$ cat src/rtl/gcd_driver_if.sv
// Operand and result valid/ready streams between the system and gcd_driver.
// The slave modport is the driver's view; master is the operand source / result consumer.
interface gcd_driver_if #(
  parameter int unsigned NBits = 8
);
  logic             in_valid;
  logic             in_ready;
  logic [NBits-1:0] in_x;
  logic [NBits-1:0] in_y;
  logic             out_valid;
  logic             out_ready;
  logic [NBits-1:0] out_gcd;
  logic             out_err;

  modport master (
    output in_valid, in_x, in_y, out_ready,
    input  in_ready, out_valid, out_gcd, out_err
  );

  modport slave (
    input  in_valid, in_x, in_y, out_ready,
    output in_ready, out_valid, out_gcd, out_err
  );
endinterface

$ cat src/rtl/gcd_driver.sv
// Initiator-side sequencer for one iterative GCD core: loads operands, runs the core,
// captures its result (or aborts on timeout) and returns it on a valid/ready stream.
module gcd_driver #(
  parameter int unsigned NBits   = 8,
  parameter int unsigned TIMEOUT = 2 ** NBits + 8,
  parameter int unsigned CW      = $clog2(TIMEOUT + 1)
) (
  input  logic             i_clk,
  input  logic             i_rst_n,
  gcd_driver_if.slave      bus,
  output logic [NBits-1:0] o_gcd_xi,
  output logic [NBits-1:0] o_gcd_yi,
  output logic             o_gcd_start,
  output logic             o_gcd_rst,
  input  logic [NBits-1:0] i_gcd_xo,
  input  logic             i_gcd_rdy
);

  typedef enum logic [2:0] {StIdle, StLoad, StRun, StFlush, StDone} state_e;

  localparam logic [CW-1:0] CntMax = CW'(TIMEOUT - 1);

  state_e           r_state, w_state_nxt;
  logic [NBits-1:0] r_x, w_x;
  logic [NBits-1:0] r_y, w_y;
  logic [CW-1:0]    r_cnt, w_cnt;
  logic [NBits-1:0] r_gcd, w_gcd;
  logic             r_err, w_err;

  always_ff @(posedge i_clk or negedge i_rst_n) begin
    if (!i_rst_n) begin
      r_state <= StIdle;
      r_x     <= '0;
      r_y     <= '0;
      r_cnt   <= '0;
      r_gcd   <= '0;
      r_err   <= 1'b0;
    end else begin
      r_state <= w_state_nxt;
      r_x     <= w_x;
      r_y     <= w_y;
      r_cnt   <= w_cnt;
      r_gcd   <= w_gcd;
      r_err   <= w_err;
    end
  end

  always_comb begin
    w_state_nxt = r_state;
    w_x         = r_x;
    w_y         = r_y;
    w_cnt       = r_cnt;
    w_gcd       = r_gcd;
    w_err       = r_err;
    unique case (r_state)
      StIdle: begin
        if (bus.in_valid) begin
          w_x         = bus.in_x;
          w_y         = bus.in_y;
          w_state_nxt = StLoad;
        end
      end
      StLoad: begin
        w_cnt       = '0;
        w_state_nxt = StRun;
      end
      StRun: begin
        w_cnt = r_cnt + CW'(1);
        // A ready core wins over a timeout landing on the same edge.
        if (i_gcd_rdy) begin
          w_gcd       = i_gcd_xo;
          w_err       = 1'b0;
          w_state_nxt = StDone;
        end else if (r_cnt == CntMax) begin
          w_gcd       = '0;
          w_err       = 1'b1;
          w_state_nxt = StFlush;
        end
      end
      StFlush: w_state_nxt = StDone;
      StDone: begin
        if (bus.out_ready) w_state_nxt = StIdle;
      end
      default: w_state_nxt = StIdle;
    endcase
  end

  // in_ready is gated by rst_n so nothing appears acceptable while reset is held.
  assign bus.in_ready  = i_rst_n & (r_state == StIdle);
  assign bus.out_valid = (r_state == StDone);
  assign bus.out_gcd   = r_gcd;
  assign bus.out_err   = r_err;

  assign o_gcd_xi    = r_x;
  assign o_gcd_yi    = r_y;
  assign o_gcd_start = (r_state == StRun);
  assign o_gcd_rst   = ~i_rst_n | (r_state == StFlush);

endmodule

$ cat src/flat_wrapper.sv
// flat-port wrapper written by rule: the top's interface ports become plain ports
module gcd_driver_flat 
#(
  parameter int unsigned NBits   = 8,
  parameter int unsigned TIMEOUT = 2 ** NBits + 8,
  parameter int unsigned CW      = $clog2(TIMEOUT + 1)
)
  (i_clk, i_rst_n, o_gcd_xi, o_gcd_yi, o_gcd_start, o_gcd_rst, i_gcd_xo, i_gcd_rdy, bus_in_valid, bus_in_x, bus_in_y, bus_out_ready, bus_in_ready, bus_out_valid, bus_out_gcd, bus_out_err);
  gcd_driver_if #(.NBits(NBits)) bus_i ();
  input  logic i_clk;
  input  logic i_rst_n;
  output logic [NBits-1:0] o_gcd_xi;
  output logic [NBits-1:0] o_gcd_yi;
  output logic o_gcd_start;
  output logic o_gcd_rst;
  input  logic [NBits-1:0] i_gcd_xo;
  input  logic i_gcd_rdy;
  input wire logic [$bits(bus_i.in_valid)-1:0] bus_in_valid;
  input wire logic [$bits(bus_i.in_x)-1:0] bus_in_x;
  input wire logic [$bits(bus_i.in_y)-1:0] bus_in_y;
  input wire logic [$bits(bus_i.out_ready)-1:0] bus_out_ready;
  output wire logic [$bits(bus_i.in_ready)-1:0] bus_in_ready;
  output wire logic [$bits(bus_i.out_valid)-1:0] bus_out_valid;
  output wire logic [$bits(bus_i.out_gcd)-1:0] bus_out_gcd;
  output wire logic [$bits(bus_i.out_err)-1:0] bus_out_err;
  assign bus_i.in_valid = bus_in_valid;
  assign bus_i.in_x = bus_in_x;
  assign bus_i.in_y = bus_in_y;
  assign bus_i.out_ready = bus_out_ready;
  assign bus_in_ready = bus_i.in_ready;
  assign bus_out_valid = bus_i.out_valid;
  assign bus_out_gcd = bus_i.out_gcd;
  assign bus_out_err = bus_i.out_err;
  gcd_driver #(.NBits(NBits), .TIMEOUT(TIMEOUT), .CW(CW)) u_core (.i_clk(i_clk), .i_rst_n(i_rst_n), .bus(bus_i), .o_gcd_xi(o_gcd_xi), .o_gcd_yi(o_gcd_yi), .o_gcd_start(o_gcd_start), .o_gcd_rst(o_gcd_rst), .i_gcd_xo(i_gcd_xo), .i_gcd_rdy(i_gcd_rdy));
endmodule
$ cat config.mk
export PLATFORM = ihp-sg13g2
export DESIGN_NAME = gcd_driver_flat
export DESIGN_NICKNAME = d
export VERILOG_FILES = /design/src/rtl/gcd_driver_if.sv /design/src/rtl/gcd_driver.sv /design/src/flat_wrapper.sv
export SDC_FILE = /design/constraint.sdc
export NUM_CORES = 1
export LEC_CHECK = 0
export ABC_CLOCK_PERIOD_IN_PS = 1700
export BUFFER_PORTS_ARGS = -buffer_cell sg13g2_buf_4
export CORE_ASPECT_RATIO = 0.8
export CORE_MARGIN = 35
export CORE_UTILIZATION = 55
export CTS_CLUSTER_DIAMETER = 80
export DETAILED_ROUTE_END_ITERATION = 7
export PLACE_DENSITY = 0.86
export SLEW_MARGIN = 25
export SYNTH_ARGS = -nofsm -noshare
export SYNTH_HDL_FRONTEND = slang
export SYNTH_SLANG_ARGS = --single-unit
$ cat constraint.sdc
create_clock -name i_clk -period 1.7 [get_ports i_clk]
set_clock_uncertainty 0.15 [all_clocks]
set_input_delay 0.17 -clock i_clk [delete_from_list [all_inputs] [get_ports i_clk]]
set_output_delay 0.17 -clock i_clk [all_outputs]
set_load 0.01 [all_outputs]
Word-level counts from Yosys, hierarchy flattened
Cells that the tools add are included.
{"block": "totals", "output_inout_bits": 29, "regBits": 37, "elab_cells": 34}
{"block": "op_classes", "n_addsub": 1, "eq_ne": 8, "reduce_logical": 6, "bitwise": 3, "n_mux": 10}
{"operator": "9-bit case mux with 2 select lines", "n": 1}
{"operator": "8-bit two-way mux", "n": 2}
{"operator": "3-bit case mux with 5 select lines", "n": 1}
{"operator": "3-bit two-way mux", "n": 4}
{"operator": "9-bit by 1-bit adder with 9-bit output (second input constant)", "n": 1}
{"operator": "9-bit equality test (second input constant)", "n": 1}
{"operator": "3-bit by 2-bit equality test with 1-bit output (second input constant)", "n": 2}
{"operator": "2-bit inequality test (second input constant)", "n": 2}
{"operator": "2-bit AND reduction", "n": 2}
{"operator": "2-bit nonzero test", "n": 2}
{"operator": "3-bit by 1-bit equality test with 1-bit output (second input constant)", "n": 1}
{"operator": "3-bit equality test (second input constant)", "n": 1}
{"operator": "3-bit zero test", "n": 1}
{"operator": "3-bit by 1-bit inequality test with 1-bit output (second input constant)", "n": 1}
{"operator": "3-bit AND reduction", "n": 1}
{"operator": "1-bit two-way mux", "n": 2}
{"operator": "1-bit bitwise AND", "n": 1}
{"operator": "1-bit inverter", "n": 1}
{"operator": "1-bit OR", "n": 1}

Logic depth before layout (Yosys ltp)
Gate-level depths: netlist of the first run.
{"block": "logic_depth", "word_depth": 4, "mapped_depth": 6}

Least setup slack after synthesis of the first run
Ideal clock, no wire load.
{"block": "synth_timing", "path_type": "reg-to-reg", "start": "register u_core.r_state[1]", "end": "register u_core.r_cnt[5]", "t_required_ns": 1.428, "synth_period_minus_slack_ns": 1.093, "path_stages_with_launch": 6, "n_path_buf": 1, "path_slack_ns": 0.607, "arrival_time_ns": 0.821, "path_cell_list": "dfrbpq_1 > nor2b_2 > nand4_1 > buf_4 > nor2_1 > mux2_1"}
{"block": "synth_via", "elab_chain_len": 2, "elab_cells_between_ends": 4, "cone_classes": "eq/ne (2); mux (1); reduce/logical (1)"}
{"item": "start: declaration", "line_no": "gcd_driver.sv:23", "text": "state_e r_state, w_state_nxt;"}
{"item": "start signal: assignment", "line_no": "gcd_driver.sv:32", "text": "r_state <= StIdle;"}
{"item": "start signal: assignment", "line_no": "gcd_driver.sv:39", "text": "r_state <= w_state_nxt;"}
{"item": "3-bit by 2-bit equality test with 1-bit output or 3-bit by 1-bit equality test with 1-bit output (tied branches)", "line_no": "gcd_driver.sv:55", "text": "unique case (r_state)"}
{"item": "9-bit case mux with 2 select lines or 2-bit nonzero test (tied branches)"}
{"item": "end signal: assignment", "line_no": "gcd_driver.sv:42", "text": "r_cnt <= w_cnt;"}
{"item": "end: declaration", "line_no": "gcd_driver.sv:26", "text": "logic [CW-1:0] r_cnt, w_cnt;"}
Parallel ways exist; a longest one is shown, timed or not.
A chain may end at the register's enable or synchronous reset.

Worst setup path after layout of the first run
{"block": "layout_timing", "start": "register u_core.r_state[1]", "end": "register u_core.r_gcd[7] (netlist: u_core.bus.out_gcd[7])"}
{"block": "layout_via", "elab_chain_len": 2}
{"item": "3-bit by 2-bit equality test with 1-bit output", "line_no": "gcd_driver.sv:55"}
{"item": "2-bit AND reduction (no source line)"}
{"item": "end signal: assignment", "line_no": "gcd_driver.sv:43", "text": "r_gcd <= w_gcd;"}
{"item": "end: declaration", "line_no": "gcd_driver.sv:27", "text": "logic [NBits-1:0] r_gcd, w_gcd;"}
Every way passes these cells.

==> results of run 1 <==
==> what timing repair did <==
item | in CTS | in global routing
setup buffers | 0 | 0
endpoints found under the hold margin | 23 | 5
hold buffers | 23 | 3
==> power by group through the flow <==
stage / Combinational, uW / Clock (uW) / Sequential (uW)
finish: 1040 / 407 / 1790
CTS: 1030 / 399 / 1780
floorplan: 429 / 0 / 1800
global placement: 957 / 0 / 1770
global route: 1120 / 434 / 1810
detailed placement: 986 / 0 / 1790
==> final cells by class <==
type                            instances  share of cell area, %
Sequential cell                        37                  40.98
Timing Repair Buffer                   92                  29.82
Multi-Input combinational cell        103                  25.27
Clock buffer                            9                  2.953
Inverter                                5                 0.6153
Clock inverter                          3                 0.3692
==> worst max-delay path: stages, from the launching register on <==
cell,delay [ns]
sg13g2_dfrbpq_1,0.24
sg13g2_nor2b_2,0.17
sg13g2_nand4_1,0.38
sg13g2_nor2_2,0.28
sg13g2_o21ai_1,0.13
==> sequential cells by signal, summed over array words and instances, names as in the netlist <==
name	cells
u_core.r_cnt	9
u_core.bus.out_gcd	8
u_core.o_gcd_yi	8
u_core.bus.out_err	1
u_core.o_gcd_xi	8
u_core.r_state	3
==> kinds of logic (layout without fill, tap and decap cells) <==
logic type / Yosys count / in the layout / synth area share, %
XOR/XNOR: 1 / 1 / 0.4788
buffers and inverters: 11 / 109 / 3.351
AO/OA/AOI/OAI: 26 / 26 / 7.958
AND/OR/NAND/NOR: 58 / 58 / 17.65
multiplexers: 18 / 18 / 10.77
flip-flops: 37 / 37 / 59.79
==> metrics by stage <==
stage	hold slack, ns	setup slack (ns)
after floorplan	0.1156	0.6073
after global placement	0.1341	0.3509
after detailed placement	0.1404	0.2430
after CTS	0.0009229	0.2429
after global routing	0.02573	0.1276
final	0.02294	0.2214
==> metal layers <==
metal	vias up	track usage, %	wire [um]
Metal4	0	0	216
Metal2	751	14.87	4909
Metal1	745	-	-
Metal5	-	0	0
Metal3	44	8.018	3417
==> how the worst max path moves through the flow <==
stage | endpoint | startpoint
6_report | u_core.bus.out_gcd[7] | u_core.r_state[1]
3_5_place_dp | u_core.bus.out_gcd[7] | u_core.r_state[1]
3_3_place_gp | u_core.bus.out_gcd[6] | u_core.r_state[1]
4_1_cts | u_core.bus.out_gcd[7] | u_core.r_state[1]
2_1_floorplan | u_core.r_cnt[5] | u_core.r_state[1]
5_1_grt | u_core.bus.out_gcd[7] | u_core.r_state[1]
==> cell usage in the layout (no fill, tap or decap), types with 2 or more instances in the layout <==
master	count
sg13g2_buf_4	66
sg13g2_or2_1	2
sg13g2_nand2_1	21
sg13g2_nand4_1	3
sg13g2_nor3_1	4
sg13g2_inv_1	8
sg13g2_nand3_1	4
sg13g2_nand2b_1	3
sg13g2_mux2_1	18
sg13g2_nor4_2	2
sg13g2_nand3b_1	2
sg13g2_and2_1	4
sg13g2_nor2_2	2
sg13g2_nor2_1	7
sg13g2_dfrbpq_1	37
sg13g2_o21ai_1	21
sg13g2_dlygate4sd3_1	26
sg13g2_a21oi_1	3
sg13g2_buf_1	8
==> metrics.txt, run 1 <==
# TYPE chip_impl_metric gauge
chip_impl_info{name="critical_path.startpoint_type",value="register"} 1
chip_impl_metric{name="placed_cell_area",unit="mm2"} 0.003852
chip_impl_metric{name="place.port_buffers",unit=""} 57
chip_impl_metric{name="drt_iter0_drc",unit=""} 157
chip_impl_metric{name="hold_depth",unit=""} 3
chip_impl_metric{name="critical_path_arrival",unit="ns"} 1.42
chip_impl_metric{name="swShare",unit="%"} 25.51
chip_impl_info{name="crit-reg2reg-launch",value="u_core.r_state[1]"} 1
chip_impl_metric{name="drt_pass1_iterations",unit=""} 4
chip_impl_info{name="rsz0062_at_grt",value="false"} 1
chip_impl_metric{name="final_layout_size_suffix_gt1_share",unit="%"} 29.32
chip_impl_metric{name="power.internal",unit="uW"} 2408
chip_impl_metric{name="floorplan.io_pins",unit=""} 58
chip_impl_metric{name="number_of_pins_with_negative_max_slew_slack_in_the_final_report",unit=""} 0
chip_impl_metric{name="period_minus_slack",unit="ns"} 1.479
chip_impl_metric{name="ff2ff_path_depth",unit=""} 4
chip_impl_metric{name="postSynthCellCount",unit=""} 151
chip_impl_metric{name="hpwl",unit="um"} 6150
chip_impl_info{name="tritoncts",value="built"} 1
chip_impl_metric{name="placed_cell_count",unit=""} 211
chip_impl_metric{name="n_taps",unit=""} 0
chip_impl_metric{name="slew_headroom",unit="%"} 83.92
chip_impl_metric{name="fin_setup_tns",unit="ns"} 0
chip_impl_metric{name="grt_pass1_wl",unit="um"} 12510
chip_impl_metric{name="area_delta_synth_final",unit="%"} 45.90
chip_impl_info{name="min-delay-start",value="bus_out_ready"} 1
chip_impl_metric{name="initial_antenna_violation_count",unit=""} 0
chip_impl_info{name="synthMostInstantiatedCell",value="sg13g2_dfrbpq_1"} 1
chip_impl_metric{name="proportion_of_netlist_area_held_by_the_largest_area_contributor",unit="%"} 59.79
chip_impl_metric{name="clk-insertion-delay-late",unit="ns"} 0.22
chip_impl_metric{name="buffers_from_clock_root_to_sink_at_most",unit=""} 2
chip_impl_metric{name="finish.net_count",unit=""} 277
chip_impl_metric{name="insertedDiodeCount",unit=""} 0
chip_impl_metric{name="finalSetupViolations",unit=""} 0
chip_impl_metric{name="synth_sequential_area_ratio",unit="%"} 59.79
chip_impl_metric{name="hold_viol",unit=""} 0
chip_impl_info{name="critical_path_class",value="reg2reg"} 1
chip_impl_metric{name="power-per-cell-area",unit="mW/mm2"} 730.9
chip_impl_metric{name="initial_utilization",unit="%"} 60.72
chip_impl_metric{name="synth.distinct_cells",unit=""} 26
chip_impl_metric{name="ys_ff_latch",unit=""} 37
chip_impl_metric{name="remaining_global_route_overflow",unit=""} 0
chip_impl_metric{name="share_clk_of_total_power",unit="%"} 12.6
chip_impl_metric{name="ant_nets",unit=""} 0
chip_impl_metric{name="synth.avg_cell_area",unit="um2"} 20.08
chip_impl_info{name="clock_root_buffer",value="sg13g2_buf_4"} 1
chip_impl_info{name="synth_common_cells",value="37 x sg13g2_dfrbpq_1, 21 x sg13g2_nand2_1, 21 x sg13g2_o21ai_1, 18 x sg13g2_mux2_1, 7 x sg13g2_nor2_1"} 1
chip_impl_info{name="reg2reg_to",value="u_core.bus.out_gcd[7]"} 1
chip_impl_metric{name="pwr-share-comb",unit="%"} 32.1
chip_impl_metric{name="design.die.area",unit="mm2"} 0.02087
chip_impl_metric{name="worst_setup_hold_path_clk_slew",unit="ns"} 0.05
chip_impl_metric{name="avgRoutedWirePerCell",unit="um"} 34.31
chip_impl_metric{name="fin_area",unit="mm2"} 0.004424
chip_impl_metric{name="grt_start_max_net_pins",unit=""} 9
chip_impl_metric{name="grt_pass1_vias",unit=""} 1572
chip_impl_metric{name="drc_errors",unit=""} 0
chip_impl_metric{name="placement_rows",unit=""} 16
chip_impl_metric{name="path_max_fanout",unit=""} 8
chip_impl_metric{name="h_tree_levels",unit=""} 3
chip_impl_info{name="yosys-top-cells-area",value="sg13g2_dfrbpq_1 60%, sg13g2_mux2_1 11%, sg13g2_o21ai_1 6.3%"} 1
chip_impl_metric{name="postSynthNetCount",unit=""} 180
chip_impl_metric{name="core",unit="mm2"} 0.004993
chip_impl_info{name="synth.largest_area_cell",value="sg13g2_dfrbpq_1"} 1
chip_impl_metric{name="grt_use_total",unit="%"} 5.511
chip_impl_metric{name="die_width",unit="um"} 153.0
chip_impl_metric{name="finalWeightedCongestion",unit=""} 0.5602
chip_impl_metric{name="number_of_sinks_handled_by_clock_tree_synthesis",unit=""} 37
chip_impl_info{name="ys_dominant_reg_cell",value="sg13g2_dfrbpq_1"} 1
chip_impl_metric{name="finalPower",unit="uW"} 3233
chip_impl_metric{name="timing.fmax",unit="MHz"} 676.3
chip_impl_metric{name="critPathRequiredTime",unit="ns"} 1.65
chip_impl_metric{name="final_min_period_over_clock_period",unit="%"} 86.97
chip_impl_metric{name="routed-via-count",unit=""} 1540
chip_impl_metric{name="regToRegSetupSlack",unit="ns"} 0.22
chip_impl_metric{name="max_slew.worst_pin.slew",unit="ns"} 0.4032
chip_impl_metric{name="die-height",unit="um"} 136.4
chip_impl_metric{name="syn_std_cell_area",unit="mm2"} 0.003032
chip_impl_metric{name="ir_drop",unit="V"} 0.006298
chip_impl_metric{name="number_of_max_fanout_violations_in_the_final_report",unit=""} 0
chip_impl_info{name="setup.worst_path.end_class",value="register"} 1
chip_impl_info{name="status",value="finished, final reports clean"} 1
chip_impl_metric{name="yosys_warnings",unit=""} 1
chip_impl_metric{name="switchingPower",unit="uW"} 824.7
chip_impl_metric{name="utilization",unit="%"} 88.59
chip_impl_metric{name="count_of_fill_cells_added_during_filler_insertion",unit=""} 128
chip_impl_metric{name="via_density_per_instance",unit=""} 6.185
chip_impl_metric{name="multi_input_comb_area",unit="mm2"} 0.001118
chip_impl_metric{name="fin_cells",unit=""} 249
chip_impl_metric{name="tritoncts.num_buffers",unit=""} 9
chip_impl_info{name="worst_hold_path.endpoint",value="u_core.r_state[2]"} 1
chip_impl_info{name="min_path_type",value="in2reg"} 1
chip_impl_metric{name="register_area",unit="mm2"} 0.001813
chip_impl_metric{name="post_cts_resize_count",unit=""} 0
chip_impl_metric{name="max_cap_violations",unit=""} 0
chip_impl_metric{name="share_seq_of_total_power",unit="%"} 55.3
chip_impl_metric{name="leakage",unit="uW"} 0.08582
chip_impl_metric{name="route.final.wire_length",unit="um"} 8543
Power figures use the tool's default switching activity.
==> run 2: changes to the inputs <==
MAX_ROUTING_LAYER = Metal4   (was not set)
==> metrics.txt, run 2 (synthesized netlist as in run 1, its figures left out) <==
# TYPE chip_impl_metric gauge
chip_impl_info{name="status",value="finished, final reports clean"} 1
chip_impl_metric{name="hold_viol",unit=""} 0
chip_impl_metric{name="slack_of_the_critical_path",unit="ns"} 0.2234
chip_impl_metric{name="leakage",unit="uW"} 0.08582
chip_impl_metric{name="grt_pass1_vias",unit=""} 1594
chip_impl_metric{name="final_min_period_over_clock_period",unit="%"} 86.86
chip_impl_metric{name="largest_register_ffs",unit=""} 9
chip_impl_metric{name="routed-via-count",unit=""} 1539
chip_impl_metric{name="grt_pass1_wl",unit="um"} 12520
chip_impl_metric{name="ant_nets",unit=""} 0
chip_impl_metric{name="via_density_per_instance",unit=""} 6.181
chip_impl_metric{name="tritoncts.num_buffers",unit=""} 9
chip_impl_metric{name="n_taps",unit=""} 0
chip_impl_metric{name="multi_input_comb_area",unit="mm2"} 0.001118
chip_impl_metric{name="hpwl",unit="um"} 6150
chip_impl_metric{name="postCtsHoldBufs",unit=""} 23
chip_impl_info{name="min-delay-start",value="bus_out_ready"} 1
chip_impl_metric{name="finish.net_count",unit=""} 277
chip_impl_metric{name="count_of_fill_cells_added_during_filler_insertion",unit=""} 128
chip_impl_info{name="final_common_cell",value="sg13g2_buf_4"} 1
chip_impl_metric{name="worst_setup_hold_path_clk_slew",unit="ns"} 0.05
chip_impl_info{name="critical_path.startpoint",value="u_core.r_state[1]"} 1
chip_impl_metric{name="placed_cell_area",unit="mm2"} 0.003852
chip_impl_metric{name="critPathRequiredTime",unit="ns"} 1.65
chip_impl_metric{name="initial_antenna_violation_count",unit=""} 0
chip_impl_metric{name="design.die.area",unit="mm2"} 0.02087
chip_impl_metric{name="grt_start_max_net_pins",unit=""} 9
chip_impl_metric{name="route.final.wire_length",unit="um"} 8557
chip_impl_metric{name="post_cts_resize_count",unit=""} 0
chip_impl_metric{name="timing.fmax",unit="MHz"} 677.2
chip_impl_metric{name="max_slew.worst_pin.slew",unit="ns"} 0.3973
chip_impl_metric{name="register_area",unit="mm2"} 0.001813
chip_impl_metric{name="final_layout_size_suffix_gt1_share",unit="%"} 29.32
chip_impl_metric{name="number_of_sinks_handled_by_clock_tree_synthesis",unit=""} 37
chip_impl_info{name="critical_path_class",value="reg2reg"} 1
chip_impl_metric{name="number_of_max_fanout_violations_in_the_final_report",unit=""} 0
chip_impl_info{name="most_frequent_cells_in_the_layout",value="66 x sg13g2_buf_4, 37 x sg13g2_dfrbpq_1, 26 x sg13g2_dlygate4sd3_1"} 1
chip_impl_metric{name="fin_setup_tns",unit="ns"} 0
chip_impl_metric{name="insertedDiodeCount",unit=""} 0
chip_impl_metric{name="area_delta_synth_final",unit="%"} 45.90
chip_impl_metric{name="grt_use_total",unit="%"} 7.659
chip_impl_info{name="setup.worst_path.end_class",value="register"} 1
chip_impl_metric{name="power-per-cell-area",unit="mW/mm2"} 730.9
chip_impl_metric{name="place.port_buffers",unit=""} 57
chip_impl_metric{name="slew_headroom",unit="%"} 84.15
chip_impl_info{name="crit-reg2reg-launch",value="u_core.r_state[1]"} 1
chip_impl_metric{name="ir_drop",unit="V"} 0.006321
chip_impl_metric{name="max_cap_violations",unit=""} 0
chip_impl_info{name="clock_root_buffer",value="sg13g2_buf_4"} 1
chip_impl_metric{name="fin_area",unit="mm2"} 0.004424
chip_impl_metric{name="finalSetupViolations",unit=""} 0
chip_impl_metric{name="period_minus_slack",unit="ns"} 1.477
chip_impl_metric{name="finalWeightedCongestion",unit=""} 0.6816
chip_impl_metric{name="die-height",unit="um"} 136.4
chip_impl_metric{name="floorplan.io_pins",unit=""} 58
chip_impl_metric{name="core",unit="mm2"} 0.004993
chip_impl_metric{name="h_tree_levels",unit=""} 3
chip_impl_info{name="rsz0062_at_grt",value="false"} 1
chip_impl_info{name="critical_path.startpoint_type",value="register"} 1
chip_impl_metric{name="placement_rows",unit=""} 16
chip_impl_metric{name="buffers_from_clock_root_to_sink_at_most",unit=""} 2
chip_impl_metric{name="die_width",unit="um"} 153.0
chip_impl_metric{name="number_of_pins_with_negative_max_slew_slack_in_the_final_report",unit=""} 0
chip_impl_info{name="slowest_stage",value="sg13g2_nand4_1"} 1
chip_impl_metric{name="drt_pass1_iterations",unit=""} 4
chip_impl_metric{name="cpPeakStageDelay",unit="ns"} 0.37
chip_impl_metric{name="post_cts_setup_repair_buffer_count",unit=""} 0
chip_impl_metric{name="drt_iter0_drc",unit=""} 131
chip_impl_metric{name="initial_utilization",unit="%"} 60.72
chip_impl_metric{name="critical_path_arrival",unit="ns"} 1.42
chip_impl_info{name="timing.critical_path.cells",value="nor2b_2 -> nand4_1 -> nor2_2 -> o21ai_1"} 1
chip_impl_info{name="tritoncts",value="built"} 1
chip_impl_info{name="registers.top_by_ff_count",value="u_core.r_cnt"} 1
chip_impl_info{name="min_path_type",value="in2reg"} 1
chip_impl_metric{name="dp_worst_setup_slack",unit="ns"} 0.2430
chip_impl_metric{name="drc_errors",unit=""} 0
chip_impl_metric{name="remaining_global_route_overflow",unit=""} 0
chip_impl_metric{name="clk-insertion-delay-late",unit="ns"} 0.22
chip_impl_metric{name="path_max_fanout",unit=""} 8
chip_impl_metric{name="avgRoutedWirePerCell",unit="um"} 34.37
## run 2: cell counts in the layout (fill, tap and decap cells not counted)
No cell type changed its count.
## run 2: report_power, final
part / switching (uW) / total, uW / internal, uW
registers: 159 / 1790 / 1630
logic: 456 / 1040 / 581
clock network: 210 / 409 / 199
## run 2: metal layers
metal / track usage (%) / up-vias / wire (um)
Metal4: 0 / 0 / 151
Metal1: - / 745 / -
Metal5: - / - / 0
Metal3: 8.001 / 41 / 3397
Metal2: 14.87 / 753 / 5008
## run 2: layout make-up
| type | count | area share [%] |
|---|---|---|
| clock buffers | 9 | 2.953 |
| repair buffers | 92 | 29.82 |
| clock inverters | 3 | 0.3692 |
| inverters | 5 | 0.6153 |
| flip-flops and latches | 37 | 40.98 |
| multi-input cells | 103 | 25.27 |
## run 2: stage by stage
step,cells,utilization (%),hold slack [ns],total power [uW]
finish,249,88.59,0.02251,3233
floorplan,151,-,0.1156,2229
detailed placement,211,77.14,0.1404,2779
global placement,211,77.14,0.1341,2727
global route,249,88.59,0.02268,3362
CTS,246,87.61,0.0009229,3205
## run 2: worst max-delay path: cells and delay by family, from the launching register on
family / cells / cell delay (ns)
AND/OR/NAND/NOR: 3 / 0.83
AO/OA/AOI/OAI: 1 / 0.13
flip-flops: 1 / 0.24
## run 2: path summary, 6_finish.rpt
path | endpoint | slack, ns | cells past startpoint
max in group asynchronous | u_core.r_cnt[5] | 0.49 | 4
setup reg to reg | u_core.bus.out_gcd[7] | 0.22 | 4
hold / removal | u_core.r_state[2] | 0.02 | 3
setup / recovery | u_core.bus.out_gcd[7] | 0.22 | 4
hold reg to reg | u_core.bus.out_gcd[5] | 0.16 | 2
min in group asynchronous | u_core.r_cnt[7] | 0.38 | 2
==> run 3: changes to the inputs <==
ABC_AREA = 1   (was not set)
CORE_MARGIN = not set   (was 35)
CORE_UTILIZATION = 54   (was 55)
PLACE_DENSITY = 0.85   (was 0.86)
==> metrics.txt, run 3 <==
# TYPE chip_impl_metric gauge
chip_impl_info{name="yosys-top-cells-area",value="sg13g2_dfrbpq_1 62%, sg13g2_mux2_1 9.9%, sg13g2_a21oi_1 4.3%"} 1
chip_impl_metric{name="fin_setup_tns",unit="ns"} 0
chip_impl_metric{name="remaining_global_route_overflow",unit=""} 0
chip_impl_info{name="registers.top_by_ff_count",value="u_core.r_cnt"} 1
chip_impl_info{name="synth.largest_area_cell",value="sg13g2_dfrbpq_1"} 1
chip_impl_metric{name="yosys.area_share.simple",unit="%"} 14.17
chip_impl_info{name="synth_common_cells",value="37 x sg13g2_dfrbpq_1, 20 x sg13g2_inv_1, 16 x sg13g2_mux2_1, 14 x sg13g2_a21oi_1, 13 x sg13g2_o21ai_1"} 1
chip_impl_metric{name="share_clk_of_total_power",unit="%"} 12.4
chip_impl_metric{name="critical_path_arrival",unit="ns"} 1.05
chip_impl_metric{name="proportion_of_netlist_area_held_by_the_largest_area_contributor",unit="%"} 61.55
chip_impl_metric{name="initial_utilization",unit="%"} 55.83
chip_impl_metric{name="route.metal3.wl",unit="um"} 2761
chip_impl_info{name="critical_path.startpoint_type",value="input port"} 1
chip_impl_metric{name="syn_std_cell_area",unit="mm2"} 0.002945
chip_impl_metric{name="synth.distinct_cells",unit=""} 20
chip_impl_metric{name="initial_antenna_violation_count",unit=""} 0
chip_impl_metric{name="route.final.wire_length",unit="um"} 6882
chip_impl_metric{name="n_taps",unit=""} 0
chip_impl_metric{name="die-height",unit="um"} 101.1
chip_impl_info{name="most_frequent_cells_in_the_layout",value="66 x sg13g2_buf_4, 37 x sg13g2_dfrbpq_1, 25 x sg13g2_dlygate4sd3_1"} 1
chip_impl_metric{name="max_slew.worst_pin.slew",unit="ns"} 0.2279
chip_impl_metric{name="final_layout_size_suffix_gt1_share",unit="%"} 30.59
chip_impl_metric{name="drt_pass1_iterations",unit=""} 4
chip_impl_metric{name="switchingPower",unit="uW"} 790.7
chip_impl_metric{name="ir_drop",unit="V"} 0.008461
chip_impl_metric{name="final_min_period_over_clock_period",unit="%"} 80.59
chip_impl_metric{name="h_tree_levels",unit=""} 3
chip_impl_metric{name="count_of_fill_cells_added_during_filler_insertion",unit=""} 179
chip_impl_metric{name="synth.avg_cell_area",unit="um2"} 19.63
chip_impl_metric{name="finish.net_count",unit=""} 283
chip_impl_info{name="setup.worst_path.end_class",value="output port"} 1
chip_impl_metric{name="finalPower",unit="uW"} 3221
chip_impl_metric{name="hpwl",unit="um"} 5029
chip_impl_metric{name="fin_area",unit="mm2"} 0.004384
chip_impl_info{name="final_common_cell",value="sg13g2_buf_4"} 1
chip_impl_metric{name="slack_of_the_critical_path",unit="ns"} 0.3299
chip_impl_metric{name="leakage",unit="uW"} 0.09948
chip_impl_metric{name="max_cap_violations",unit=""} 0
chip_impl_info{name="clock_root_buffer",value="sg13g2_buf_4"} 1
chip_impl_info{name="synthMostInstantiatedCell",value="sg13g2_dfrbpq_1"} 1
chip_impl_info{name="tritoncts",value="built"} 1
chip_impl_metric{name="place.port_buffers",unit=""} 57
chip_impl_metric{name="finalWeightedCongestion",unit=""} 0.6808
chip_impl_metric{name="critPathRequiredTime",unit="ns"} 1.38
chip_impl_metric{name="number_of_pins_with_negative_max_slew_slack_in_the_final_report",unit=""} 0
chip_impl_info{name="min_path_type",value="in2reg"} 1
chip_impl_metric{name="synthMuxAreaShare",unit="%"} 9.858
chip_impl_metric{name="power-per-cell-area",unit="mW/mm2"} 734.7
chip_impl_metric{name="area_delta_synth_final",unit="%"} 48.86
chip_impl_metric{name="number_of_max_fanout_violations_in_the_final_report",unit=""} 0
chip_impl_metric{name="ant_nets",unit=""} 0
chip_impl_metric{name="synth_sequential_area_ratio",unit="%"} 61.55
chip_impl_metric{name="grt_pass1_vias",unit=""} 1560
chip_impl_metric{name="buffers_from_clock_root_to_sink_at_most",unit=""} 2
chip_impl_metric{name="dp_worst_setup_slack",unit="ns"} 0.4378
chip_impl_metric{name="tritoncts.num_buffers",unit=""} 9
chip_impl_metric{name="placement_rows",unit=""} 17
chip_impl_metric{name="clk-insertion-delay-late",unit="ns"} 0.22
chip_impl_info{name="crit-reg2reg-launch",value="u_core.r_cnt[0]"} 1
chip_impl_metric{name="number_of_sinks_handled_by_clock_tree_synthesis",unit=""} 37
chip_impl_info{name="critical_path_class",value="in2out"} 1
chip_impl_metric{name="swShare",unit="%"} 24.55
chip_impl_metric{name="hold_slack",unit="ns"} 0.03695
chip_impl_metric{name="path_max_fanout",unit=""} 6
chip_impl_metric{name="synth_compound_gate_area_share",unit="%"} 8.318
chip_impl_metric{name="via_density_per_instance",unit=""} 5.675
chip_impl_metric{name="grt_use_total",unit="%"} 12.02
chip_impl_metric{name="worst_setup_hold_path_clk_slew",unit="ns"} 0.04
chip_impl_metric{name="power.internal",unit="uW"} 2430
chip_impl_metric{name="grt_start_max_net_pins",unit=""} 9
chip_impl_info{name="main_combinational_cell_family_by_area_after_synthesis",value="simple AND/OR/NAND/NOR gates"} 1
chip_impl_metric{name="floorplan.io_pins",unit=""} 58
chip_impl_metric{name="synth_xor_xnor_area_share",unit="%"} 0
chip_impl_metric{name="metal4RoutedLength",unit="um"} 168
chip_impl_metric{name="core",unit="mm2"} 0.005274
chip_impl_metric{name="insertedDiodeCount",unit=""} 0
chip_impl_metric{name="share_seq_of_total_power",unit="%"} 55.9
chip_impl_metric{name="wl_metal2",unit="um"} 3952
chip_impl_metric{name="period_minus_slack",unit="ns"} 1.370
chip_impl_metric{name="regToRegSetupSlack",unit="ns"} 0.39
chip_impl_metric{name="placed_cell_area",unit="mm2"} 0.003828
chip_impl_metric{name="postSynthCellCount",unit=""} 150
chip_impl_metric{name="routed-via-count",unit=""} 1447
chip_impl_metric{name="yosys_warnings",unit=""} 1
chip_impl_metric{name="post_cts_setup_repair_buffer_count",unit=""} 0
chip_impl_metric{name="largest_register_ffs",unit=""} 9
chip_impl_metric{name="postSynthNetCount",unit=""} 179
chip_impl_metric{name="finalSetupViolations",unit=""} 0
chip_impl_metric{name="slew_headroom",unit="%"} 90.91
chip_impl_metric{name="grt_pass1_wl",unit="um"} 10970
chip_impl_metric{name="avgRoutedWirePerCell",unit="um"} 26.99
chip_impl_metric{name="pwr-share-comb",unit="%"} 31.7
chip_impl_metric{name="drt_iter0_drc",unit=""} 115
chip_impl_metric{name="design.die.area",unit="mm2"} 0.01188
chip_impl_metric{name="die_width",unit="um"} 117.6
chip_impl_info{name="status",value="finished, final reports clean"} 1
chip_impl_metric{name="timing.fmax",unit="MHz"} 729.9
chip_impl_info{name="ys_dominant_reg_cell",value="sg13g2_dfrbpq_1"} 1
chip_impl_metric{name="drc_errors",unit=""} 0
chip_impl_info{name="critical_path.startpoint",value="i_rst_n"} 1
chip_impl_metric{name="hold_viol",unit=""} 0
chip_impl_info{name="rsz0062_at_grt",value="false"} 1
chip_impl_metric{name="ys_ff_latch",unit=""} 37
chip_impl_info{name="min-delay-start",value="bus_in_valid"} 1
## run 3: cell count changes after synthesis, moves of 4 or more
| cell | before | now |
|---|---|---|
| sg13g2_inv_1 | 5 | 20 |
| sg13g2_nand2_1 | 21 | 6 |
| sg13g2_a21oi_1 | 3 | 14 |
| sg13g2_nand3_1 | 4 | 12 |
| sg13g2_o21ai_1 | 21 | 13 |
| sg13g2_nand2_2 | 0 | 4 |
## run 3: final timing paths
check	end	cells past startpoint
worst min register to register	u_core.bus.out_gcd[5]	2
max in group asynchronous	u_core.r_cnt[1]	4
worst max register to register	u_core.r_cnt[8]	6
worst max-delay path	bus_in_ready	5
worst min-delay path	u_core.r_state[0]	3
min in group asynchronous	u_core.r_state[0]	2
## run 3: metal layers
metal   up-vias  share of wire (%)  track usage (%)
Metal5        -                  0                -
Metal4        0                2.4           0.5903
Metal3       27                 40            11.48
Metal2      678                 57            24.16
Metal1      742                  -                -
## run 3: cells by family (layout without fill, tap and decap cells)
kind of cell	Yosys count	count (layout)
compound gates	27	27
buf+inv	25	130
flops	37	37
mux	16	16
simple gates	45	45
## run 3: what timing repair did
action                                 in CTS  in global routing
hold buffers                               25                  0
endpoints found under the hold margin      27                  0
gates resized for setup                     0                  0
## run 3: worst max-delay path, cell delays in order
cell and delay, ns:
sg13g2_dlygate4sd3_1 0.35, sg13g2_buf_4 0.11, sg13g2_buf_1 0.16, sg13g2_nor2b_1 0.15, sg13g2_buf_4 0.11
## run 3: cell type report
type                       count  area (um2)  area share [%]
timing repair buffer          95        1330           30.34
clock inverter                 3       16.33          0.3725
sequential                    37        1813           41.35
inverter                      23       141.5           3.228
multi-input combinational     88       952.6           21.73
clock buffer                   9       130.6           2.980
## run 3: power by group through the flow
stage	clock network [uW]	registers, uW	logic, uW
detailed placement	0	1810	976
global placement	0	1790	945
floorplan	0	1820	412
global route	445	1830	1120
CTS	405	1800	1020
finish	398	1800	1020
## run 3: stage by stage
step | instances | util (%)
floorplan | 150 | -
global placement | 218 | 72.58
detailed placement | 218 | 72.58
CTS | 255 | 83.11
global route | 255 | 83.11
finish | 255 | 83.11
